$ cat src/rtl/imem_loader_pkg.sv
// Shared definitions for the instruction-memory byte-stream loader.
package imem_loader_pkg;

  localparam int unsigned BYTE_W     = 8;
  localparam int unsigned LEN_CNT_W  = 9;  // holds 1..256 remaining bytes
  localparam int unsigned WAIT_CNT_W = 4;

  localparam logic [BYTE_W-1:0] SYNC_BYTE = 8'hA5;

  typedef enum logic [2:0] {
    IDLE,
    ADDR,
    LEN,
    DATA,
    WAIT,
    CSUM
  } state_t;

  function automatic logic [BYTE_W-1:0] csum_add(input logic [BYTE_W-1:0] a,
                                                 input logic [BYTE_W-1:0] b);
    return a + b;
  endfunction

endpackage

$ cat src/rtl/imem_loader.sv
// Parses SYNC/ADDR/LEN/DATA/CSUM frames from a byte stream and writes them
// into instruction memory, holding the CPU in reset until a frame is good.
module imem_loader
  import imem_loader_pkg::*;
#(
  parameter int unsigned ADDR_W  = 8,
  parameter int unsigned WR_WAIT = 0,
  parameter int unsigned TIMEOUT = 1024
) (
  input  logic              clk,
  input  logic              rst,
  input  logic              in_valid,
  input  logic [BYTE_W-1:0] in_data,
  output logic              in_ready,
  output logic              mem_we,
  output logic [ADDR_W-1:0] mem_addr,
  output logic [BYTE_W-1:0] mem_wdata,
  output logic              cpu_hold,
  output logic              busy,
  output logic              done,
  output logic              err
);

  localparam int unsigned IDLE_W = (TIMEOUT < 2) ? 1 : $clog2(TIMEOUT);
  localparam logic [IDLE_W-1:0] IDLE_LAST =
    IDLE_W'((TIMEOUT == 0) ? 0 : TIMEOUT - 1);
  localparam logic [WAIT_CNT_W-1:0] WAIT_LOAD =
    WAIT_CNT_W'((WR_WAIT == 0) ? 0 : WR_WAIT - 1);
  localparam bit TIMEOUT_EN = (TIMEOUT != 0);
  localparam bit WAIT_EN    = (WR_WAIT != 0);

  state_t                  state_q, state_d;
  logic [ADDR_W-1:0]       ptr_q, ptr_d;
  logic [LEN_CNT_W-1:0]    rem_q, rem_d;
  logic [BYTE_W-1:0]       sum_q, sum_d;
  logic [IDLE_W-1:0]       idle_q, idle_d;
  logic [WAIT_CNT_W-1:0]   wait_q, wait_d;

  logic                    ready_d, we_d, hold_d, busy_d, done_d, err_d;
  logic [ADDR_W-1:0]       addr_d;
  logic [BYTE_W-1:0]       wdata_d;

  logic                    accept;
  logic                    abort;
  logic [BYTE_W-1:0]       sum_next;

  // State and output registers.
  always_ff @(posedge clk or posedge rst) begin
    if (rst) begin
      state_q   <= IDLE;
      ptr_q     <= '0;
      rem_q     <= '0;
      sum_q     <= '0;
      idle_q    <= '0;
      wait_q    <= '0;
      in_ready  <= 1'b1;
      mem_we    <= 1'b0;
      mem_addr  <= '0;
      mem_wdata <= '0;
      cpu_hold  <= 1'b0;
      busy      <= 1'b0;
      done      <= 1'b0;
      err       <= 1'b0;
    end else begin
      state_q   <= state_d;
      ptr_q     <= ptr_d;
      rem_q     <= rem_d;
      sum_q     <= sum_d;
      idle_q    <= idle_d;
      wait_q    <= wait_d;
      in_ready  <= ready_d;
      mem_we    <= we_d;
      mem_addr  <= addr_d;
      mem_wdata <= wdata_d;
      cpu_hold  <= hold_d;
      busy      <= busy_d;
      done      <= done_d;
      err       <= err_d;
    end
  end

  // Next-state and next-output logic.
  always_comb begin
    state_d  = state_q;
    ptr_d    = ptr_q;
    rem_d    = rem_q;
    sum_d    = sum_q;
    idle_d   = idle_q;
    wait_d   = wait_q;
    we_d     = 1'b0;
    addr_d   = mem_addr;
    wdata_d  = mem_wdata;
    hold_d   = cpu_hold;
    done_d   = done;
    err_d    = err;
    abort    = 1'b0;
    accept   = in_valid && in_ready;
    sum_next = csum_add(sum_q, in_data);

    // Inter-byte idle watchdog, only while a byte is expected.
    if (state_q inside {ADDR, LEN, DATA, CSUM}) begin
      if (accept) begin
        idle_d = '0;
      end else if (TIMEOUT_EN) begin
        if (idle_q == IDLE_LAST) begin
          abort  = 1'b1;
          idle_d = '0;
        end else begin
          idle_d = idle_q + 1'b1;
        end
      end
    end

    case (state_q)
      IDLE: begin
        if (accept && in_data == SYNC_BYTE) begin
          state_d = ADDR;
          sum_d   = '0;
          idle_d  = '0;
          done_d  = 1'b0;
          err_d   = 1'b0;
          hold_d  = 1'b1;
        end
      end
      ADDR: begin
        if (accept) begin
          ptr_d   = ADDR_W'(in_data);
          sum_d   = sum_next;
          state_d = LEN;
        end
      end
      LEN: begin
        if (accept) begin
          rem_d   = (in_data == '0) ? LEN_CNT_W'(256) : LEN_CNT_W'(in_data);
          sum_d   = sum_next;
          state_d = DATA;
        end
      end
      DATA: begin
        if (accept) begin
          we_d    = 1'b1;
          addr_d  = ptr_q;
          wdata_d = in_data;
          ptr_d   = ptr_q + 1'b1;
          rem_d   = rem_q - LEN_CNT_W'(1);
          sum_d   = sum_next;
          if (WAIT_EN) begin
            state_d = WAIT;
            wait_d  = WAIT_LOAD;
          end else if (rem_q == LEN_CNT_W'(1)) begin
            state_d = CSUM;
          end
        end
      end
      WAIT: begin
        if (wait_q == '0) begin
          state_d = (rem_q == '0) ? CSUM : DATA;
        end else begin
          wait_d = wait_q - 1'b1;
        end
      end
      CSUM: begin
        if (accept) begin
          state_d = IDLE;
          sum_d   = sum_next;
          if (sum_next == '0) begin
            done_d = 1'b1;
            hold_d = 1'b0;
          end else begin
            err_d = 1'b1;
          end
        end
      end
      default: state_d = IDLE;
    endcase

    // Abort only fires on a cycle with no accepted byte; cpu_hold is kept.
    if (abort) begin
      state_d = IDLE;
      err_d   = 1'b1;
    end

    ready_d = (state_d != WAIT);
    busy_d  = (state_d != IDLE);
  end

endmodule

$ cat config.mk
export PLATFORM = ihp-sg13g2
export DESIGN_NAME = imem_loader
export DESIGN_NICKNAME = d
export VERILOG_FILES = /design/src/rtl/imem_loader_pkg.sv /design/src/rtl/imem_loader.sv
export SDC_FILE = /design/constraint.sdc
export NUM_CORES = 1
export LEC_CHECK = 0
export BUFFER_PORTS_ARGS = -buffer_cell sg13g2_buf_4
export CORE_MARGIN = 17
export CORE_UTILIZATION = 41
export DETAILED_ROUTE_END_ITERATION = 10
export PLACE_DENSITY = 0.66
export REMOVE_ABC_BUFFERS = 1
export SLEW_MARGIN = 25
export SYNTH_ARGS = -nofsm -noshare
export SYNTH_HDL_FRONTEND = slang
export SYNTH_SLANG_ARGS = --single-unit
$ cat constraint.sdc
create_clock -name clk -period 1.4 [get_ports clk]
set_input_delay 0 -clock clk [delete_from_list [all_inputs] [get_ports clk]]
set_output_delay 0 -clock clk [all_outputs]
set_load 0.1 [all_outputs]
==> results.md, run 1 <==
- Final GP Congestion: 0.491
- Leak: slightly below 600 nW
- Clk buf depth: 2
- Pre-CTS WS: -0.0266 ns
- Hold WC Path Type: in2async
- Starting density of the core: a little over two fifths
- Min Tclk post-route: 1.41 ns
- Setup Skew: around 0.0064 ns
- H-Tree Depth: 4
- Global-route wire length before repair: 22.0 mm
- Crit Path Category: reg2reg
- FF+latch count, synth: 64
- # diodes: 0
- Critical-path top delay cell: or4_2
- CTS tree: done
- Die height: roughly 160 um
- Yosys cell types: 32
- Largest net degree at the start of global routing: 17
- Synth Flop Type: dfrbpq_1
- IO buf count: 32
- XOR/XNOR Fraction of Synth Area: under 10%
- Root Buffer: buf_4
- Die width: roughly 160 um
- Mapped cell area: between 6000 and 7000 um2
- Final hold vios: 0
- Layout area overhead: 16.4%
- # Taps: 0
- Power density cells: roughly 850 nW/um2
- Final WS setup: -0.00850 ns
- WL Metal3: slightly above 6 mm
- Synth area leader: dfrbpq_1
- DR iter-0 viols: 150
- Clk slew on worst S/H paths: 0.03 ns
- Site Rows: 34
- Seq/Total Area, Yosys: ~45%
- Final Hold Slack: 0.0479 ns
- Slew Limit Fails: 0
- RSZ-0062 raised after global routing: yes
- Placed Area: ~7500 um2
- Worst Max-Slew Pin Slew: 0.316 ns
- Core footprint: 16700 um2
- Yosys warns: 1
- Final setup violation count: 2
- DRC viols: 0
- Status: finished, violations left
- Layout fillers: 985
- Total CTS buffers: 17
- Arr. time, crit path: 1.62 ns
- Simple-gate portion of the synthesized area: 23.4%
- Vias in the first global route: around 3500
- Worst reg-to-reg path cell count: 8
- Mux contribution to synthesized area: 4.67%
- Metal2 wire length: approximately 6.6 mm
- Final TNS setup: -0.00954 ns
- DRT Wirelength: approximately 13 mm
- Final #Nets: approximately 560
- GR Overflow Total: 0
- Antenna violations before repair: 0
- Worst VDD drop: roughly 0.011 V
- Post-DRT Antenna Nets: 0
- DR WL Metal4: just under 600 um
- Slew margin rel.: a little under 90%
- Gr usage total: 7.07%
- Post-DR wirelength/cell: around 25 um
- Share of cells above drive strength 1: approximately 15%
- Synth area leaders: dfrbpq_1 45%, o21ai_1 7.4%, mux2_1 4.7%
- Ordered list of cells on the worst path: or4_2, nor4_2, nand4_1, a21o_1, nor4_2, buf_2, nand2b_1, xnor2_1
- Largest stage delay, worst path: approximately 0.28 ns
- Max-fanout violation count: 1
- DR vias/cell: about 6.4
- CP Launch Type: register
- Worst Path Max Fanout: 4
- Cell area after layout: around 8000 um2
- DR top layer: Metal4
- Vias: roughly 3500
- Clock sink count: 64
- Critical path required time: 1.61 ns
- Die footprint: 27100 um2
- Post-synthesis compound-gate area fraction: between 10% and 20%
- Worst skew pair latency: 0.33 ns
- Setup crit end kind: register
- Hpwl dp: 10.2 mm
- Fmax: a little over 700 MHz
- Router iterations before antenna repair: 4
- Largest family of logic cells by synthesized area: simple AND/OR/NAND/NOR gates
- Final Cycle Share: 101%
- Violated checks: max-fanout violations, negative setup slack
- I/O Pins: 33
- Most frequent CP cell: nor4_2
- Cells after synthesis: 454
- Post-layout power: 6.89 mW
- Max Cap Viol: 0
- Syn avg cell area: 15.4 um2
- Post-synth top area share: between 40% and 50%
==> layer usage <==
metal   GRT usage, %  vias to the layer above
Metal2          17.3                     1569
Metal4         0.221                        0
Metal5             0                        -
Metal1             -                     1800
Metal3          11.4                       99
==> path summary, 6_finish.rpt <==
path	slack, ns	end	start
hold / removal	0.05	mem_addr[1]$_DFFE_PP0P_	rst
max in group asynchronous	0.91	sum_q[5]$_DFFE_PP0P_	rst
min in group clk	0.07	rem_q[8]$_DFFE_PP0P_	in_data[6]
hold reg to reg	0.28	wait_q[2]$_DFFE_PP0P_	wait_q[2]$_DFFE_PP0P_
setup reg to reg	-0.008	wait_q[1]$_DFFE_PP0P_	rem_q[4]$_DFFE_PP0P_
setup / recovery	-0.008	wait_q[1]$_DFFE_PP0P_	rem_q[4]$_DFFE_PP0P_
==> where the power goes <==
part	switching [mW]	internal, mW	total (mW)
registers	0.290	3.19	3.48
clock network	0.496	0.858	1.36
logic	1.26	0.787	2.05
total	2.05	4.84	6.89
==> per-stage QoR <==
stage / utilization, % / std cells
5_1_grt: 48.6 / 542
3_3_place_gp: 45.1 / 512
3_5_place_dp: 45.1 / 512
4_1_cts: 48.3 / 538
6_report: 48.6 / 542
2_1_floorplan: - / 417
==> Yosys cell counts (6+ instances only) <==
| master | count |
|---|---|
| dfrbpq_1 | 64 |
| o21ai_1 | 57 |
| nand2_1 | 44 |
| nor2_1 | 39 |
| a21oi_1 | 32 |
| inv_1 | 23 |
| buf_1 | 18 |
| mux2_1 | 18 |
| a22oi_1 | 16 |
| a21o_1 | 15 |
| nor3_1 | 13 |
| and2_1 | 12 |
| nand4_1 | 10 |
| nor2b_1 | 10 |
| and3_1 | 8 |
| buf_2 | 8 |
| nand2b_1 | 8 |
| buf_4 | 6 |
| xor2_1 | 6 |
==> area by class of cell <==
cell class              instances  area [um2]  area share, %
repair buffers                108        1120           13.8
clock buffers                  17         392           4.82
multi-input cells             330        3350           41.2
flip-flops and latches         64        3150           38.7
inverters                      23         125           1.54
==> critical path: cells and delay by family (launching register included) <==
| family | cells | cell delay, ns |
|---|---|---|
| xor+xnor | 1 | 0.09 |
| buf+inv | 1 | 0.12 |
| compound gates | 1 | 0.15 |
| flops | 1 | 0.18 |
| simple gates | 5 | 0.75 |
==> sequential cells by signal, summed over array words and instances, names as in the netlist <==
| name | count |
|---|---|
| err | 1 |
| state_q | 3 |
| idle_q | 10 |
| mem_addr | 8 |
| mem_wdata | 8 |
| wait_q | 4 |
| done | 1 |
| ptr_q | 8 |
| in_ready | 1 |
| mem_we | 1 |
| cpu_hold | 1 |
| rem_q | 9 |
| busy | 1 |
| sum_q | 8 |
==> what timing repair did <==
action,CTS,global route
gates resized for setup,2,15
endpoints found under the hold margin,10,0
pin swaps,6,19
setup endpoints to repair,4,17
setup buffers,3,4
hold buffers,6,0
==> placed cells by master (no fill, tap or decap), types with 12 or more instances in the layout <==
master     n
o21ai_1   57
dfrbpq_1  57
buf_1     57
nand2_1   43
nor2_1    39
buf_4     35
a21oi_1   31
inv_1     23
mux2_1    18
buf_8     17
a22oi_1   16
a21o_1    15
nor3_1    12
and2_1    12
==> cell families (layout without fill, tap and decap cells) <==
kind of cell              Yosys count  after routing
xor gates and xnor gates           11             11
muxes                              18             18
buffers and inverters              60            148
and+or+nand+nor                   179            179
DFF                                64             64
AOI/OAI and AO/OA                 122            122
No activity file was read; power rests on OpenSTA's default activity.
==> run 2: changes to the inputs <==
--- a/config.mk
+++ b/config.mk
@@ -5,10 +5,11 @@
 export SDC_FILE = /design/constraint.sdc
 export NUM_CORES = 1
 export LEC_CHECK = 0
-export BUFFER_PORTS_ARGS = -buffer_cell sg13g2_buf_4
-export CORE_MARGIN = 17
+export BUFFER_PORTS_ARGS = -buffer_cell sg13g2_buf_1
+export CORE_MARGIN = 22
 export CORE_UTILIZATION = 41
 export DETAILED_ROUTE_END_ITERATION = 10
+export HOLD_SLACK_MARGIN = 0.12
 export PLACE_DENSITY = 0.66
 export REMOVE_ABC_BUFFERS = 1
 export SLEW_MARGIN = 25
==> results.md, run 2 (synthesis gave the netlist of run 1 again) <==
- Critical path required time: 1.62 ns (was 1.61 ns)
- Top Registers: idle_q: 10 flops, rem_q: 9 flops (unchanged)
- Crit Path Category: reg2reg (unchanged)
- Root Buffer: buf_4 (unchanged)
- DR iter-0 viols: 197 (was 150)
- Gr usage total: 6.24% (was 7.07%)
- Post-DR wirelength/cell: 24.5 um (was 24.7 um)
- Router iterations before antenna repair: 4 (unchanged)
- Clock sink count: 64 (unchanged)
- Final Cycle Share: 100% (was 101%)
- DR vias/cell: 6.35 (was 6.40)
- Final GP Congestion: 0.505 (was 0.491)
- Worst skew pair latency: 0.33 ns (about the same)
- Site Rows: 34 (unchanged)
- I/O Pins: 33 (unchanged)
- Leak: 580 nW (was 582 nW)
- Clk slew on worst S/H paths: 0.03 ns (about the same)
- # Taps: 0 (unchanged)
- Die width: 175 um (was 165 um)
- H-Tree Depth: 4 (unchanged)
- Most frequent CP cell: buf_2 (was nor4_2)
- Clk buf depth: 2 (unchanged)
- Buffers & Inverters on Critical Path: 2 (was 1)
- Max-fanout violation count: 1 (unchanged)
- Vias: 3556 (was 3468)
- Setup Skew: 0.00355 ns (was 0.00636 ns)
- Arr. time, crit path: 1.62 ns (about the same)
- Max Cap Viol: 0 (unchanged)
- Final setup violation count: 1 (was 2)
- Die height: 175 um (was 165 um)
- GR Overflow Total: 0 (unchanged)
- Post-DRT Antenna Nets: 0 (unchanged)
- Final #Nets: 573 (was 555)
- Global-route wire length before repair: 21.8 mm (was 22.0 mm)
- Violated checks: max-fanout violations, negative setup slack (unchanged)
- DRC viols: 0 (unchanged)
- Total CTS buffers: 17 (unchanged)
- Power density cells: 846 nW/um2 (was 847 nW/um2)
- Largest stage delay, worst path: 0.25 ns (was 0.28 ns)
- Antenna violations before repair: 0 (unchanged)
- RSZ-0062 raised after global routing: yes (unchanged)
- Max reg flops: 10 (unchanged)
- CP Launch Type: register (unchanged)
- Vias in the first global route: 3473 (was 3506)
- Status: finished, violations left (unchanged)
- Final WS setup: -0.00436 ns (was -0.00850 ns)
- Slew Limit Fails: 0 (unchanged)
- Layout area overhead: 15.7% (was 16.4%)
- Fmax: 712 MHz (was 710 MHz)
- Most frequent cells in the layout: 99 x buf_1, 59 x dfrbpq_1, 57 x o21ai_1 (was 57 x o21ai_1, 57 x dfrbpq_1, 57 x buf_1)
- Final Hold Slack: 0.118 ns (was 0.0479 ns)
- Largest net degree at the start of global routing: 17 (unchanged)
- Hold WC Path Type: in2reg (was in2async)
- # diodes: 0 (unchanged)
- Largest Register: idle_q (unchanged)
- Core footprint: 16700 um2 (unchanged)
- Worst VDD drop: 0.00639 V (was 0.0107 V)
- Slew margin rel.: 82.9% (was 87.4%)
- Critical-path top delay cell: and4_2 (was or4_2)
- Die footprint: 30500 um2 (was 27100 um2)
- Worst Max-Slew Pin Slew: 0.430 ns (was 0.316 ns)
- Hpwl dp: 10.7 mm (was 10.2 mm)
- Ordered list of cells on the worst path: a22oi_1, o21ai_1, buf_2, buf_2, nand2_2, nand4_1, a221oi_1, and4_2, a21o_1 (was or4_2, nor4_2, nand4_1, a21o_1, nor4_2, buf_2, nand2b_1, xnor2_1)
- CTS tree: done (unchanged)
- Setup crit end kind: register (unchanged)
- Worst Path Max Fanout: 4 (unchanged)
- Crit path max-delay family: compound AO/OA/AOI/OAI gates (was simple AND/OR/NAND/NOR gates)
- Share of cells above drive strength 1: 9.29% (was 14.8%)
- Min Tclk post-route: 1.40 ns (was 1.41 ns)
- Final TNS setup: -0.00436 ns (was -0.00954 ns)
- Final hold vios: 0 (unchanged)
- Starting density of the core: 41.8% (unchanged)
- Commonest non-fill, non-tap cell in the layout: buf_1
- IO buf count: 32 (unchanged)
- DRT Wirelength: 13.7 mm (was 13.4 mm)
run 2: area by class of cell:
class | instances | area (um2)
fillers | 1002 | 8630
flip-flops and latches | 64 | 3140
multi-input cells | 330 | 3360
inverters | 23 | 125
repair buffers | 126 | 1060
clock buffers | 17 | 392
run 2: worst paths after layout:
kind / to / depth (start not counted) / start / slack [ns]
hold / removal: sum_q[5]$_DFFE_PP0P_ / 6 / in_valid / 0.12
hold reg to reg: wait_q[2]$_DFFE_PP0P_ / 1 / wait_q[2]$_DFFE_PP0P_ / 0.29
max in group asynchronous: mem_wdata[5]$_DFFE_PP0P_ / 5 / rst / 0.62
setup reg to reg: done$_DFFE_PP0P_ / 9 / sum_q[1]$_DFFE_PP0P_ / -0.004
setup / recovery: done$_DFFE_PP0P_ / 9 / sum_q[1]$_DFFE_PP0P_ / -0.004
min in group asynchronous: mem_wdata[6]$_DFFE_PP0P_ / 4 / rst / 0.47
run 2: repair_timing:
item,4_1_cts,5_1_grt
hold buffers,13,0
setup endpoints to repair,5,20
gates resized for setup,1,23
setup buffers,3,6
pin swaps,5,19
endpoints found under the hold margin,24,0
run 2: per-stage QoR:
step / instance area, um2 / power (mW) / util, % / worst slack (ns) / std cells
after floorplan: 6580 / 4.86 / - / -0.560 / 417
after global placement: 7350 / 5.30 / 44.0 / 0.0224 / 521
after detailed placement: 7350 / 5.38 / 44.0 / -0.0223 / 521
after CTS: 7980 / 6.79 / 47.7 / 0.00440 / 554
after global routing: 8090 / 7.15 / 48.4 / -0.0682 / 560
final: 8090 / 6.84 / 48.4 / -0.00436 / 560
run 2: metal layers:
layer / global-route usage (%) / routed length, um / up-vias
Metal4: 0.149 / 693 / 3
Metal5: 0 / 26 / -
Metal2: 15.6 / 6960 / 1598
Metal1: - / - / 1835
Metal3: 9.91 / 6050 / 120
run 2: worst reg2reg max path, delay by kind of cell, from the launching register on:
family / cells / stage delay (ns)
compound gates: 4 / 0.53
flops: 1 / 0.19
simple gates: 3 / 0.39
buf+inv: 2 / 0.19
run 2: where the power goes:
part,switching (mW),internal [mW]
Combinational,1.31,0.702
Sequential,0.275,3.19
Clock,0.504,0.859
Total,2.09,4.75
